Note: the PDK is modified. The flow below ran on IHP SG13G2 with a modified .lib file, in which the cells' delays, pin capacitances and power were randomly rescaled. The results are therefore not those of the original IHP SG13G2. The other PDK files (.lef, .gds, wire RC) are unchanged.

File: config.mk
export PLATFORM = ihp-sg13g2
export DESIGN_NAME = depipe
export DESIGN_NICKNAME = d
export VERILOG_FILES = /design/src/rtl/depipe_pkg.sv /design/src/rtl/depipe_pipe_reg.sv /design/src/rtl/depipe.sv
export SDC_FILE = /design/constraint.sdc
export NUM_CORES = 1
export LEC_CHECK = 0
export BUFFER_PORTS_ARGS = -buffer_cell sg13g2_buf_2
export CORE_ASPECT_RATIO = 1.1
export CORE_MARGIN = 22
export CORE_UTILIZATION = 41
export CTS_BUF_LIST = sg13g2_buf_8 sg13g2_buf_16
export CTS_CLUSTER_DIAMETER = 200
export DETAILED_ROUTE_END_ITERATION = 6
export LIB_FILES = /design/modified/sg13g2_stdcell_typ_1p20V_25C.lib
export PLACE_DENSITY = 0.78
export SLEW_MARGIN = 20
export SYNTH_ARGS = -nofsm -noshare
export SYNTH_HDL_FRONTEND = slang
export SYNTH_SLANG_ARGS = --single-unit
File: constraint.sdc
create_clock -name clk -period 0.8 [get_ports clk]
set_input_delay 0 -clock clk [delete_from_list [all_inputs] [get_ports clk]]
set_output_delay 0 -clock clk [all_outputs]
set_load 0.1 [all_outputs]
File: src/rtl/depipe_pkg.sv
// depipe_pkg: shared widths and the packed control bundle for the
// Decode->Execute pipeline register. The optional branch/flag control bits
// are present only when DEPIPE_BRANCH_EN is defined.
package depipe_pkg;

    localparam int unsigned DATA_W    = 32;
    localparam int unsigned ALUCTRL_W = 3;
    localparam int unsigned REGIDX_W  = 4;

    // Control bundle carried from Decode into Execute.
    typedef struct packed {
        logic                 regw;
        logic                 memw;
        logic                 regmem;
        logic                 ALUope;
        logic [ALUCTRL_W-1:0] ALUctrl;
`ifdef DEPIPE_BRANCH_EN
        logic                 branch;
        logic                 flag;
`endif
    } ctrl_t;

    localparam int unsigned CTRL_W = $bits(ctrl_t);

    // A control word is a no-op when it writes neither the register file
    // nor memory; the all-zero bubble always satisfies this.
    function automatic logic ctrl_is_noop(input ctrl_t c);
        return (c.regw == 1'b0) && (c.memw == 1'b0);
    endfunction

endpackage : depipe_pkg

File: src/rtl/depipe_pipe_reg.sv
// pipe_reg: generic WIDTH-bit pipeline register with asynchronous active-low
// reset and a synchronous flush that loads an all-zero bubble.
// Priority: rst_n low > flush > capture of d.
module pipe_reg #(
    parameter int unsigned WIDTH = 1
) (
    input  logic             clk,
    input  logic             rst_n,
    input  logic             flush,
    input  logic [WIDTH-1:0] d,
    output logic [WIDTH-1:0] q
);

    // Stage register: async clear, sync bubble on flush, otherwise capture.
    always_ff @(posedge clk or negedge rst_n) begin
        if (!rst_n) begin
            q <= {WIDTH{1'b0}};
        end else if (flush) begin
            q <= {WIDTH{1'b0}};
        end else begin
            q <= d;
        end
    end

endmodule : pipe_reg

File: src/rtl/depipe.sv
// depipe: Decode->Execute pipeline register. Every _E output is the registered
// copy of its _D input (one cycle latency); flush_E inserts an all-zero
// bubble, rst_n clears everything asynchronously. Data passes bit-exact.
// Optional feature macro: DEPIPE_BRANCH_EN adds branch_D/flag_D and
// branch_E/flag_E, registered exactly like the other control bits.
module depipe
    import depipe_pkg::*;
(
    input  logic                 clk,
    input  logic                 rst_n,
    input  logic                 flush_E,
    input  logic                 regw_D,
    input  logic                 memw_D,
    input  logic                 regmem_D,
    input  logic                 ALUope_D,
    input  logic [ALUCTRL_W-1:0] ALUctrl_D,
    input  logic [REGIDX_W-1:0]  regScr_D,
    input  logic [DATA_W-1:0]    regA_D,
    input  logic [DATA_W-1:0]    regB_D,
    input  logic [DATA_W-1:0]    inm_D,
`ifdef DEPIPE_BRANCH_EN
    input  logic                 branch_D,
    input  logic                 flag_D,
    output logic                 branch_E,
    output logic                 flag_E,
`endif
    output logic                 regw_E,
    output logic                 memw_E,
    output logic                 regmem_E,
    output logic                 ALUope_E,
    output logic [ALUCTRL_W-1:0] ALUctrl_E,
    output logic [REGIDX_W-1:0]  regScr_E,
    output logic [DATA_W-1:0]    regA_E,
    output logic [DATA_W-1:0]    regB_E,
    output logic [DATA_W-1:0]    inm_E
);

    ctrl_t               ctrl_d;
    ctrl_t               ctrl_q;
    logic [REGIDX_W-1:0] regscr_q;

    // Gather the Decode control inputs into the packed control bundle.
    always_comb begin
        ctrl_d         = '{default: 1'b0};
        ctrl_d.regw    = regw_D;
        ctrl_d.memw    = memw_D;
        ctrl_d.regmem  = regmem_D;
        ctrl_d.ALUope  = ALUope_D;
        ctrl_d.ALUctrl = ALUctrl_D;
`ifdef DEPIPE_BRANCH_EN
        ctrl_d.branch  = branch_D;
        ctrl_d.flag    = flag_D;
`endif
    end

    pipe_reg #(.WIDTH(CTRL_W)) u_ctrl_reg (
        .clk   (clk),
        .rst_n (rst_n),
        .flush (flush_E),
        .d     (ctrl_d),
        .q     (ctrl_q)
    );

    pipe_reg #(.WIDTH(REGIDX_W)) u_regscr_reg (
        .clk   (clk),
        .rst_n (rst_n),
        .flush (flush_E),
        .d     (regScr_D),
        .q     (regscr_q)
    );

    pipe_reg #(.WIDTH(DATA_W)) u_rega_reg (
        .clk   (clk),
        .rst_n (rst_n),
        .flush (flush_E),
        .d     (regA_D),
        .q     (regA_E)
    );

    pipe_reg #(.WIDTH(DATA_W)) u_regb_reg (
        .clk   (clk),
        .rst_n (rst_n),
        .flush (flush_E),
        .d     (regB_D),
        .q     (regB_E)
    );

    pipe_reg #(.WIDTH(DATA_W)) u_inm_reg (
        .clk   (clk),
        .rst_n (rst_n),
        .flush (flush_E),
        .d     (inm_D),
        .q     (inm_E)
    );

    // Outputs are direct taps of the stage registers; no logic follows them.
    assign regw_E    = ctrl_q.regw;
    assign memw_E    = ctrl_q.memw;
    assign regmem_E  = ctrl_q.regmem;
    assign ALUope_E  = ctrl_q.ALUope;
    assign ALUctrl_E = ctrl_q.ALUctrl;
    assign regScr_E  = regscr_q;
`ifdef DEPIPE_BRANCH_EN
    assign branch_E  = ctrl_q.branch;
    assign flag_E    = ctrl_q.flag;
`endif

endmodule : depipe

File: ihp-sg13g2_excerpts/config.mk
# From ihp-sg13g2/config.mk (excerpt)
# A value set with ?= is a default, which the design's own settings replace.
export DONT_USE_CELLS += \
sg13g2_lgcp_1 \
sg13g2_sighold \
sg13g2_slgcp_1 \
sg13g2_dfrbp_2
export CORE_MARGIN ?= 17.5
export PLACE_DENSITY ?= 0.65
export MIN_ROUTING_LAYER    ?= Metal2
export MAX_ROUTING_LAYER    ?= Metal5
File: ihp-sg13g2_excerpts/tech.lef
# From ihp-sg13g2/lef/sg13g2_tech.lef (excerpt)
LAYER Metal2
  TYPE ROUTING ;
  DIRECTION VERTICAL ;
  PITCH 0.48 ;
  WIDTH 0.20 ;
END Metal2
LAYER Metal3
  TYPE ROUTING ;
  DIRECTION HORIZONTAL ;
  PITCH 0.42 ;
  WIDTH 0.20 ;
END Metal3
LAYER Metal4
  TYPE ROUTING ;
  DIRECTION VERTICAL ;
  PITCH 0.48 ;
  WIDTH 0.20 ;
END Metal4
LAYER Metal5
  TYPE ROUTING ;
  DIRECTION HORIZONTAL ;
  PITCH 0.42 ;
  WIDTH 0.20 ;
END Metal5
# From ihp-sg13g2/lef/sg13g2_stdcell.lef (excerpt)
SITE CoreSite
  CLASS CORE ;
  SIZE 0.48 BY 3.78 ;
END CoreSite
File: ihp-sg13g2_excerpts/setRC.tcl
# From ihp-sg13g2/setRC.tcl (excerpt)
# Resistance in kohm and capacitance in pF, per um of wire. Final timing uses extracted values instead.
set_layer_rc -layer Metal2 -resistance 2.53519E-03 -capacitance 1.69121E-04
set_layer_rc -layer Metal3 -resistance 1.54329E-03 -capacitance 1.82832E-04
set_layer_rc -layer Metal4 -resistance 6.31424E-04 -capacitance 1.66454E-04
set_layer_rc -layer Metal5 -resistance 6.84051E-04 -capacitance 8.57431E-05
set_wire_rc -signal -resistance 2.07259E-03 -capacitance 1.73072E-04
set_wire_rc -clock -resistance 2.48603E-03 -capacitance 1.44812E-04
File: ihp-sg13g2_excerpts/modified/cells.lib
/* modified .lib (not the original values) */
/* An excerpt, not the whole library; the values are the modified ones that the flow read. Cells:
   for some kinds of gate, the type with the most total area after synthesis (run 1). It also covers
   part of the worst setup path after synthesis (run 1). Delay tables are given for some arcs of
   that path, cut to the rows and columns near its slews and loads. The other tables are samples,
   cut to their first index points. Everything else is left out. */
/* /design/modified/sg13g2_stdcell_typ_1p20V_25C.lib (modified) */
library (sg13g2_stdcell_typ_1p20V_25C) {
  delay_model : table_lookup;
  capacitive_load_unit (1,pf);
  leakage_power_unit : "1pW";
  time_unit : "1ns";
  voltage_unit : "1V";
  input_threshold_pct_fall : 50;
  input_threshold_pct_rise : 50;
  nom_voltage : 1.2;
  output_threshold_pct_fall : 50;
  output_threshold_pct_rise : 50;
  slew_lower_threshold_pct_fall : 20;
  slew_lower_threshold_pct_rise : 20;
  slew_upper_threshold_pct_fall : 80;
  slew_upper_threshold_pct_rise : 80;
  power_lut_template (POWER_7x7ds1) {
    variable_1 : input_transition_time;
    variable_2 : total_output_net_capacitance;
  }
  lu_table_template (TIMING_DELAY_7x7ds1) {
    variable_1 : input_net_transition;
    variable_2 : total_output_net_capacitance;
  }
  power_lut_template (passive_POWER_7x1ds1) {
    variable_1 : input_transition_time;
  }
  cell (sg13g2_buf_16) {
    area : 45.36;
    cell_leakage_power : 817.38;
    pin (X) {
      direction : "output";
      function : "A";
      timing () {
        related_pin : "A";
        timing_sense : positive_unate;
        timing_type : combinational;
        cell_rise (TIMING_DELAY_7x7ds1) {
          index_1 ("0.0186, 0.0966, 0.174");
          index_2 ("0.001, 0.3744");
          values ( \
            "0.0408578, 0.0948577", \
            "0.0683353, 0.123206", \
            "0.086159, 0.142502" \
          );
        }
      }
      internal_power () {
        related_pin : "A";
        rise_power (POWER_7x7ds1) {
          index_1 ("0.0186, 0.0966");
          index_2 ("0.001, 0.3744");
          values ( \
            "0.0791073, 0.0880333", \
            "0.0778634, 0.0840588" \
          );
        }
      }
    }
    pin (A) {
      direction : "input";
      capacitance : 0.0235289;
    }
  }
  cell (sg13g2_dfrbpq_1) {
    area : 48.9888;
    cell_leakage_power : 285.889;
    pin (Q) {
      direction : "output";
      function : "IQ";
      timing () {
        related_pin : "CLK";
        timing_sense : non_unate;
        timing_type : rising_edge;
        cell_rise (TIMING_DELAY_7x7ds1) {
          index_1 ("0.0186, 0.0966");
          index_2 ("0.0648, 0.108");
          values ( \
            "0.367049, 0.49735", \
            "0.408364, 0.538751" \
          );
        }
      }
    }
    pin (CLK) {
      direction : "input";
      capacitance : 0.00354519;
      internal_power () {
        rise_power (passive_POWER_7x1ds1) {
          index_1 ("0.0186, 0.0966, 0.174");
          values ( \
            "0.0131457, 0.012686, 0.0127174" \
          );
        }
      }
    }
    pin (D) {
      direction : "input";
      capacitance : 0.00181711;
    }
    pin (RESET_B) {
      direction : "input";
      capacitance : 0.00651092;
    }
    ff (IQ,IQN) {
      clear : "RESET_B'";
      clocked_on : "CLK";
      next_state : "D";
    }
  }
  cell (sg13g2_nor2b_1) {
    area : 9.072;
    cell_leakage_power : 115.93;
    pin (Y) {
      direction : "output";
      function : "!(A+!B_N)";
      timing () {
        related_pin : "A";
        timing_sense : negative_unate;
        timing_type : combinational;
        cell_rise (TIMING_DELAY_7x7ds1) {
          index_1 ("0.0186, 0.0966, 0.174");
          index_2 ("0.001, 0.0234, 0.039");
          values ( \
            "0.0377945, 0.179854, 0.276334", \
            "0.0623319, 0.217595, 0.314198", \
            "0.0755594, 0.253378, 0.351505" \
          );
        }
      }
      internal_power () {
        related_pin : "B_N";
        rise_power (POWER_7x7ds1) {
          index_1 ("0.0186, 0.0966, 0.174");
          index_2 ("0.001, 0.0234, 0.039");
          values ( \
            "0.00371096, 0.00385322, 0.00384306", \
            "0.00362623, 0.00380831, 0.00388799", \
            "0.00359786, 0.00376511, 0.00377091" \
          );
        }
      }
    }
    pin (A) {
      direction : "input";
      capacitance : 0.00377129;
    }
    pin (B_N) {
      direction : "input";
      capacitance : 0.00292305;
    }
  }
}
Results with the modified .lib:
## Word level (Yosys, flattened, before mapping)

Index checks and enable logic that the tools add are counted.

- Bits of input ports: 110
- Register bits: 107
- Word-level logic and storage cells: 10
- Output and inout port bits: 107

- Multiplexer cells: 5

Operator list:

| kind | count |
|---|---|
| $mux W32 | 3 |
| $mux W7 | 1 |
| $mux W4 | 1 |

## Longest topological paths before layout

Gate-level depths: netlist (run 1).

- Depth in word-level cells: 1
- Mapped depth: 4

## Hierarchy

From an unflattened synthesis (run 1), not the netlist that was laid out.

- Cell total of the unflattened synthesis: 223
- Area, all modules: 6751.4 um2

Modules (own cells, without submodules):

| module | cells each | times used | area an instance (um2) |
|---|---|---|---|
| pipe_reg (u_inm_reg ...) | 67 | 3 | 2037.6 |
| pipe_reg (u_ctrl_reg) | 14 | 1 | 406.4 |
| pipe_reg (u_regscr_reg) | 8 | 1 | 232.2 |

## Worst setup path after synthesis (run 1)

Ideal clock, no wire load.

- Kind: reg-to-output
- Start point: reg u_ctrl_reg.q[0]
- End point: out ALUctrl_E[0]
- Setup slack: 0.337 ns
- Stages on the path, launching flop included: 1
- Arrival time: 0.463 ns
- Buffers on the path: 0
- Cells stage by stage: dfrbpq_1

RTL lines:

| what | RTL line | RTL |
|---|---|---|
| start: declaration | depipe_pipe_reg.sv:11 | `output logic [WIDTH-1:0] q` |
| start signal: assignment | depipe_pipe_reg.sv:17 | `q <= {WIDTH{1'b0}};` |
| start signal: assignment | depipe_pipe_reg.sv:19 | `q <= {WIDTH{1'b0}};` |
| end: declaration | depipe.sv:31 | `output logic [ALUCTRL_W-1:0] ALUctrl_E,` |

No word-level cell between the ends.

## Worst setup path in the final report (run 1)

- Start point: reg u_rega_reg.q[6]
- End point: out regA_E[6]

RTL lines:

| what | RTL line | RTL |
|---|---|---|
| start: declaration | depipe_pipe_reg.sv:11 |  |
| start signal: assignment | depipe_pipe_reg.sv:17 |  |
| start signal: assignment | depipe_pipe_reg.sv:19 |  |
| end: declaration | depipe.sv:33 | `output logic [DATA_W-1:0] regA_E,` |

No word-level cell between the ends.

## The excerpt's cells in the synthesized netlist (run 1)

Instances and area:

| library cell | count | total area (um2) |
|---|---|---|
| dfrbpq_1 | 107 | 5241.8 |
| nor2b_1 | 77 | 698.5 |
| buf_16 | 4 | 181.4 |
| types not in the excerpt (3) | 38 | 506.2 |
| all cells | 226 | 6628.0 |

## Slew, load and delay along the worst setup path after synthesis (run 1)

Ideal clock, no wire load.

- Kind: reg-to-output
- Launch clock arrival: 0.0000 ns

Arcs:

| library cell | timing arc | edge in and out | input slew (ns) | load capacitance (pF) | arc delay (ns) | output arrival (ns) |
|---|---|---|---|---|---|---|
| dfrbpq_1 | CLK to Q | rise to rise | 0.0000 | 0.1000 | 0.4634 | 0.4634 |

- Arrival time: 0.4634 ns
- Data required time: 0.8000 ns
- Setup slack: 0.3366 ns

Results with the modified .lib:
==> metrics.cfg, run 1 <==
[placed_design]
dp_slack_ps = 233
numPortBuffers = 216
hpwl_um = 13500
gp_congestion = 0.582

[timing]
hold_viol = 2
whs_ps = -2.79
drv_fanout = 1
post-route-period-util_pct = 76.1
maxSlewViolCount = 0
fin_crit_ps = 609
tightest_slew_ps = 249
max_slew_margin_pct = 90.1
setup_tns_ps = 0
rsz0062_at_grt = no
fmax_mhz = 1640
setup_viol = 0
layout_setup_ws_ps = 191

[cts]
ctsRootBufferMaster = buf_8
cts_inserted_buffers = 17
cts_resized = 0
cts_sinks = 107
cts_buffer_depth = 2
cts_setup_buffers = 0
htreeDepth = 4
clk_pin_slew_ps = 20
cts_tree = done
hold_buffers = 101

[floorplan]
die-area_mm2 = 0.0293
core_region_area_mm2 = 0.0160
die_h_um = 177
fp.dieW_um = 165
tapCellCount = 0
start_util_pct = 41.4
ios = 217
rows = 35

[flow_run]
max-cap-violations = 0

[worst_setup_path]
worstSetupPathType = reg -> out
worst-path-stages = 1
required_ps = 800
cp_slowest_stage_delay_ps = 200
setup.worst_path.start = u_rega_reg.q[6]$_DFF_PN0_
critPathLaunchType = flop
cpLargestDelayFamily = flip-flops
crit_buf_inv = 1
path_cells = buf_2
crit_end = regA_E[6]
cp_max_fo = 1
slowest_stage = dfrbpq_1
critPathArrivalTime_ps = 610
crit_path_end_kind = output port

[logic_synthesis]
ys_ff_latch = 107
syn_area_per_cell_um2 = 29.3
synthesis.instances = 226
syn-cell-area_mm2 = 0.00663
ys_types = 6
synth_nets = 336
yosysSeqAreaShare_pct = 79.1
ys.warnings.count = 1

[grt]
grt_pass1_vias = 3103
grt.total_usage_pct = 8.58
antenna_found_initial = 0
grt_max_degree = 17
grt-ovfl-total = 0
grt_pass1_wl_um = 26300

[power_and_ir_drop]
leakagePower_nw = 270
vdd_drop_max_mv = 24.1
total_power_mw = 16.1
cellPowerDensity_mw_per_mm2 = 1450

[final_layout]
nNetsFinal = 709
fill_cells = 642
syn2layout_area_growth_pct = 68.5
drive_gt1_share_pct = 45.5
ff_latch_area_mm2 = 0.00524
diodes = 0
multi_input_area_mm2 = 0.00108

[drt]
vias = 2985
vias_per_cell = 4.96
first_pass_iters = 4
wl_per_cell_um = 31.6
route.detailed.drc = 0
drt_iter0_drc = 89
antenna_left = 0
wl_um = 19000

[status]
status = complete, but fails checks
violations = negative hold slack, max-fanout violations

[worst_hold_path]
min_path_type = in -> reg

==> sequential cells by signal (all words and copies together), names as in the netlist <==
signal,cells
u_rega_reg.q,32
u_regb_reg.q,32
u_ctrl_reg.q,7
u_regscr_reg.q,4
u_inm_reg.q,32
==> Yosys cell counts <==
master,count,area (µm²)
buf_16,4,181
buf_4,7,102
buf_8,1,23.6
dfrbpq_1,107,5240
nor2b_1,77,699
nor2b_2,30,381
==> metrics by stage <==
stage	cell area [µm²]	utilization (%)	hold slack (ps)	std cells
4_1_cts	11100	69.1	-88.3	595
5_1_grt	11200	69.8	8.84	602
6_report	11200	69.8	-2.79	602
2_1_floorplan	6630	-	97.6	226
3_5_place_dp	8630	53.9	148	472
3_3_place_gp	8630	53.9	146	472
==> layer usage <==
metal | global-route usage [%] | wire length, µm
Metal5 | 0 | 0
Metal4 | 0.669 | 675
Metal3 | 11.0 | 6830
Metal2 | 24.3 | 11500
==> worst min-delay path by stage <==
stage	startpoint	endpoint	depth (start not counted)
final	flush_E	u_regb_reg.q[26]$_DFF_PN0_	3
after global routing	flush_E	u_regb_reg.q[26]$_DFF_PN0_	3
after CTS	inm_D[0]	u_inm_reg.q[0]$_DFF_PN0_	2
after detailed placement	inm_D[5]	u_inm_reg.q[5]$_DFF_PN0_	2
after global placement	regA_D[4]	u_rega_reg.q[4]$_DFF_PN0_	2
after floorplan	regB_D[24]	u_regb_reg.q[24]$_DFF_PN0_	1
==> cells by family (layout without fill, tap and decap cells) <==
group / count (synthesis) / in the layout / share of synthesized area (%)
DFF: 107 / 107 / 79.1
and+or+nand+nor: 107 / 107 / 16.3
buffers and inverters: 12 / 388 / 4.63
==> final cells by class <==
| class | count | area share [%] |
|---|---|---|
| Timing Repair Buffer | 366 | 36.5 |
| Clock inverter | 5 | 0.244 |
| Clock buffer | 17 | 6.71 |
| Multi-Input combinational cell | 107 | 9.66 |
| Sequential cell | 107 | 46.9 |
==> cell usage in the layout, fill, tap and decap left out <==
cell           instances
nor2b_1               77
buf_8                  2
buf_2                224
buf_4                  2
buf_1                 31
dlygate4sd3_1        108
dfrbpq_1             107
inv_1                  5
nor2b_2               30
buf_16                16
==> where the power goes <==
group,total [mW],internal (mW),switching [mW]
registers,8.99,8.93,0.0552
logic,2.11,0.764,1.34
clock network,5.05,3.25,1.81
(Power assumes the default switching activity.)
==> run 2: changes to the inputs <==
Settings changed: ABC_AREA from default to 1, CORE_UTILIZATION 41 to 46, PLACE_DENSITY 0.78 to 0.81.
Results with the modified .lib:
==> run 2 against run 1 <==
  * The flow finishes with violations (max-fanout violations)
  * Clock-buffer cell count stayed put
  * Sequential power hardly changed
  * Cell area is 4.6% higher
  * Via count is 18% higher
  * Worst setup slack worse by 69 ps
  * Synthesized cell count is 48% higher
  * Sequential share of layout area is 2.1 points lower
  * Critical path depth is 4 higher
  * Global-route usage is 1.7 points higher
  * Combinational power is 2% higher
  * Final cell count is 18% higher
  * Non-clock buffer count is 2 higher
==> metrics.cfg, run 2 <==
[status]
status = complete, but fails checks
violations = max-fanout violations

[floorplan]
rows = 34  ; -2.9%
fp.dieW_um = 163  ; -1.3%
tapCellCount = 0  ; unchanged
start_util_pct = 47.1  ; +5.7 points
die-area_mm2 = 0.0285  ; -2.6%
die_h_um = 175  ; -1.3%
ios = 217  ; unchanged
core_region_area_mm2 = 0.0152  ; -4.8%

[grt]
grt_pass1_wl_um = 30900  ; +17%
antenna_found_initial = 0  ; unchanged
grt.total_usage_pct = 10.2  ; +1.7 points
grt_pass1_vias = 3559  ; +15%
grt-ovfl-total = 0  ; unchanged
grt_max_degree = 17  ; unchanged

[worst_setup_path]
required_ps = 840  ; +40 ps
critPathArrivalTime_ps = 720  ; +110 ps
cp_max_fo = 8  ; +7
critPathLaunchType = input port
setup.worst_path.start = rst_n
crit_path_end_kind = async pin
worstSetupPathType = in -> async

[final_layout]
reg_top3 = u_inm_reg.q: 32 flops, u_rega_reg.q: 32 flops, u_regb_reg.q: 32 flops
layout_commonest_cell = buf_2
syn2layout_area_growth_pct = 62.9
drive_gt1_share_pct = 43.0  ; -2.5 points
nNetsFinal = 819  ; +16%
diodes = 0  ; unchanged
final_area_mm2 = 0.0117  ; +4.6%
final_cell_mix = 224 x buf_2, 111 x dlygate4sd3_1, 107 x dfrbpq_1, 82 x inv_1, 77 x nand2_1
stdcell_count = 712  ; +18%

[timing]
tightest_slew_ps = 220  ; -28.6 ps
hold_viol = 0  ; -2
fmax_mhz = 1470  ; -10%
fin_crit_ps = 678  ; +69.0 ps
post-route-period-util_pct = 84.8  ; +8.6 points
setup_viol = 0  ; unchanged
maxSlewViolCount = 0  ; unchanged
max_slew_margin_pct = 91.2  ; +1.1 points
setup_tns_ps = 0  ; unchanged
whs_ps = 13.9  ; +16.7 ps
rsz0062_at_grt = no
drv_fanout = 1  ; unchanged

[logic_synthesis]
synthesis.instances = 334  ; +48%
synth_ff_type = dfrbpq_1
syn_area_per_cell_um2 = 21.5  ; -27%
yosysTopAreaCell = dfrbpq_1
ys_ff_latch = 107  ; unchanged
ys_types = 8  ; +2
syn-cell-area_mm2 = 0.00717  ; +8.2%
ys.warnings.count = 1  ; unchanged
yosysTopAreaCellShare_pct = 73.1  ; -6.0 points
synthTopCellsByArea = dfrbpq_1 73%, nand2_1 7.8%, inv_1 5.8%, nand2_2 4.6%, buf_16 3.2%
yosysSeqAreaShare_pct = 73.1  ; -6.0 points
synth.most_common_cell = dfrbpq_1
synth_nets = 444  ; +32%
ys_top_cells_by_count = 107 x dfrbpq_1, 77 x inv_1, 77 x nand2_1

[drt]
route.detailed.drc = 0  ; unchanged
antenna_left = 0  ; unchanged
wl_per_cell_um = 30.3  ; -4.1%
vias = 3526  ; +18%
first_pass_iters = 4  ; unchanged
drt_iter0_drc = 219  ; +150%
vias_per_cell = 4.95  ; -0.13%
wl_um = 21600  ; +13%

[cts]
cts_tree = done
hold_buffers = 111  ; +9.9%
cts_resized = 0  ; unchanged
cts_setup_buffers = 0  ; unchanged
ctsRootBufferMaster = buf_8
cts_inserted_buffers = 17  ; unchanged
cts_sinks = 107  ; unchanged
htreeDepth = 4  ; unchanged
cts_buffer_depth = 2  ; unchanged
clk_pin_slew_ps = 20  ; about the same

[power_and_ir_drop]
vdd_drop_max_mv = 19.2  ; -20%
leakagePower_nw = 226  ; -16%
cellPowerDensity_mw_per_mm2 = 1390  ; -3.8%
total_power_mw = 16.3  ; +0.67%

[placed_design]
gp_congestion = 0.617  ; +6.0%
numPortBuffers = 216  ; unchanged
dpl_cell_area_mm2 = 0.00910  ; +5.4%
hpwl_um = 13900  ; +2.5%
place_inst = 579  ; +23%

[worst_hold_path]
min_path_type = in -> reg
hold_path.startpoint = flush_E

[flow_run]
max-cap-violations = 0  ; unchanged

## run 2: path summary, 6_finish.rpt
path                                               to  slack [ps]  depth (start not counted)
worst max-delay path        u_inm_reg.q[11]$_DFF_PN0_         120                          5
worst min-delay path       u_regb_reg.q[27]$_DFF_PN0_          10                          5
max in group clk                             inm_E[9]         170                          1
min in group asynchronous  u_regb_reg.q[30]$_DFF_PN0_         280                          2
## run 2: logic make-up (layout without fill, tap and decap cells)
group / count (synthesis) / count (layout) / share of synthesized area [%]
AND/OR/NAND/NOR: 107 / 107 / 12.3
buffers and inverters: 120 / 498 / 14.6
flip-flops: 107 / 107 / 73.1
## run 2: layer usage
metal	vias to the layer above	part of all wire (%)	routed length [µm]	track usage [%]
Metal2	1647	59	12800	29.8
Metal5	-	0	0	0
Metal4	0	4.4	955	0.364
Metal3	130	37	7880	12.8
Metal1	1749	-	-	-
## run 2: critical path: stages
cell and delay (ps):
dlygate4sd3_1 270, buf_2 110, buf_8 80, buf_4 70
buf_1 190
## run 2: per-stage QoR
stage                     setup WS [ps]  utilization [%]
after detailed placement            175             59.7
after global placement              258             59.7
final                               122             76.7
after floorplan                     337                -
after CTS                           146             76.7
after global routing               90.5             76.7
## run 2: cell type report
cell class,instances,area [µm²]
inverter,108,655
clock inverter,5,27.2
fill,534,3550
timing repair buffer,368,4130
sequential,107,5240
multi-input combinational,107,885
clock buffer,17,749
## run 2: power by group
group | internal [mW] | total (mW) | switching (mW)
combinational | 0.724 | 2.16 | 1.44
clock | 3.25 | 5.10 | 1.85
sequential | 8.93 | 8.99 | 0.0611
total | 12.9 | 16.3 | 3.35
==> run 3: changes to the inputs <==
Settings changed: ABC_AREA 1 to 0, CORE_UTILIZATION 46 to 45.
Results with the modified .lib:
==> run 3 against run 2 <==
  * The flow still finishes with violations (max-fanout violations)
  * Total power is 0.52% lower
  * Wire length is 8.9% lower
  * Sequential power hardly changed
  * Worst hold slack improved by 21 ps
  * Flip-flop and latch count is the same
  * Clock-buffer cell count unchanged
  * Worst setup slack better by 65 ps
  * Cell area down 4.3%
  * Sequential share of layout area rose by 2.0 points
  * First-iteration DRC count is 28% lower
  * Non-clock buffer count stayed put
  * Global-route usage shrank 0.71 points
  * Critical endpoint is now u_inm_reg.q[19]$_DFF_PN0_
  * Highest routed layer unchanged
==> metrics.cfg, run 3 (synthesis results as in run 1) <==
[worst_hold_path]
hold_depth = 3  ; -2
min_path_type = in -> reg

[grt]
grt-ovfl-total = 0  ; unchanged
grt.total_usage_pct = 9.52  ; -0.71 points
grt_pass1_wl_um = 27300  ; -12%
antenna_found_initial = 0  ; unchanged
grt_max_degree = 17  ; unchanged
grt_pass1_vias = 3125  ; -12%

[drt]
vias_per_cell = 5.08  ; +2.6%
drt_iter0_drc = 157  ; -28%
metal3_length_um = 7200  ; -8.7%
wl_metal4_um = 408  ; -57%
vias = 3070  ; -13%
wl_um = 19700  ; -8.9%
wl_per_cell_um = 32.5  ; +7.3%
antenna_left = 0  ; unchanged
route.detailed.drc = 0  ; unchanged
metal2_length_um = 12100  ; -5.5%
first_pass_iters = 4  ; unchanged

[flow_run]
max-cap-violations = 0  ; unchanged

[placed_design]
numPortBuffers = 216  ; unchanged
gp_congestion = 0.618  ; +0.16%
hpwl_um = 13400  ; -3.7%

[timing]
hold_viol = 0  ; unchanged
setup_viol = 0  ; unchanged
max_slew_margin_pct = 92.1  ; +0.90 points
maxSlewViolCount = 0  ; unchanged
setup_tns_ps = 0  ; unchanged
post-route-period-util_pct = 76.7  ; -8.1 points
tightest_slew_ps = 197  ; -22.7 ps
rsz0062_at_grt = no
fmax_mhz = 1630  ; +11%
fin_crit_ps = 613  ; -64.9 ps
drv_fanout = 1  ; unchanged

[power_and_ir_drop]
total_power_mw = 16.2  ; -0.52%
leakagePower_nw = 205  ; -9.3%
vdd_drop_max_mv = 59.9  ; +210%
cellPowerDensity_mw_per_mm2 = 1440  ; +3.9%

[final_layout]
nNetsFinal = 711  ; -13%
reg_top3 = u_inm_reg.q: 32 flops, u_rega_reg.q: 32 flops, u_regb_reg.q: 32 flops
syn2layout_area_growth_pct = 68.8
layout_commonest_cell = buf_2
diodes = 0  ; unchanged
drive_gt1_share_pct = 45.2  ; +2.2 points
final_cell_mix = 225 x buf_2, 110 x dlygate4sd3_1, 107 x dfrbpq_1, 77 x nor2b_1, 32 x buf_1

[floorplan]
start_util_pct = 46.1  ; -0.96 points
tapCellCount = 0  ; unchanged
die_h_um = 171  ; -2.1%
rows = 33  ; -2.9%
die-area_mm2 = 0.0274  ; -4.1%
fp.dieW_um = 160  ; -2.1%
core_region_area_mm2 = 0.0144  ; -5.7%
ios = 217  ; unchanged

[worst_setup_path]
crit_path_end_kind = flop
cp_max_fo = 1  ; -7
critPathLaunchType = input port
critPathArrivalTime_ps = 720  ; about the same
required_ps = 910  ; +70 ps
worstSetupPathType = in -> reg

[cts]
ctsRootBufferMaster = buf_8
clk_pin_slew_ps = 20  ; about the same
htreeDepth = 4  ; unchanged
cts_tree = done
cts_setup_buffers = 0  ; unchanged
cts_buffer_depth = 2  ; unchanged
cts_resized = 0  ; unchanged
cts_sinks = 107  ; unchanged
cts_inserted_buffers = 17  ; unchanged

[status]
status = complete, but fails checks
violations = max-fanout violations

run 3: cell types whose count changed in the layout (fill, tap and decap cells not counted), sizes merged:
| cell | delta |
|---|---|
| buf | +1 |
| nand2 | -107 |
| nor2b | +107 |
| inv | -108 |
| dlygate4sd3 | -1 |
run 3: power by group:
part	internal, mW	total [mW]	switching (mW)
sequential	8.93	8.99	0.0571
clock	3.25	5.06	1.82
combinational	0.767	2.12	1.35
run 3: metrics by stage:
step / instance area, µm² / setup WS (ps) / hold WS (ps) / std cells / util [%]
4_1_cts: 11000 / 183 / -84.5 / 595 / 76.9
3_3_place_gp: 8620 / 276 / 147 / 472 / 60.0
5_1_grt: 11200 / 149 / 33.5 / 604 / 77.9
2_1_floorplan: 6630 / 337 / 97.6 / 226 / -
6_report: 11200 / 187 / 34.7 / 604 / 77.9
3_5_place_dp: 8620 / 248 / 147 / 472 / 60.0
run 3: path summary, 6_finish.rpt:
path | endpoint | from | slack [ps]
min in group asynchronous | u_regb_reg.q[17]$_DFF_PN0_ | rst_n | 240
max in group asynchronous | u_regscr_reg.q[2]$_DFF_PN0_ | rst_n | 250
worst min-delay path | u_inm_reg.q[22]$_DFF_PN0_ | flush_E | 30
worst max-delay path | u_inm_reg.q[19]$_DFF_PN0_ | inm_D[19] | 190
run 3: repair_timing:
| action | 4_1_cts | 5_1_grt |
|---|---|---|
| hold buffers | 101 | 9 |
| setup endpoints to repair | 0 | 0 |
| hold endpoints to repair | 108 | 9 |
run 3: critical path, stage by stage:
cell           delay [ps]
dlygate4sd3_1         250
buf_2                  50
nor2b_1               120
dlygate4sd3_1         300
run 3: cell type report:
cell class	instances	area [µm²]
clock inverter	5	27.2
clock buffer	17	749
timing repair buffer	368	4090
sequential	107	5240
fill	511	3180
multi-input combinational	107	1080
run 3: routing by layer:
layer	up-vias	share of wire (%)	global-route usage, %
Metal1	1535	-	-
Metal3	48	37	12.7
Metal5	-	0	0
Metal2	1487	61	27.2
Metal4	0	2.1	0.256
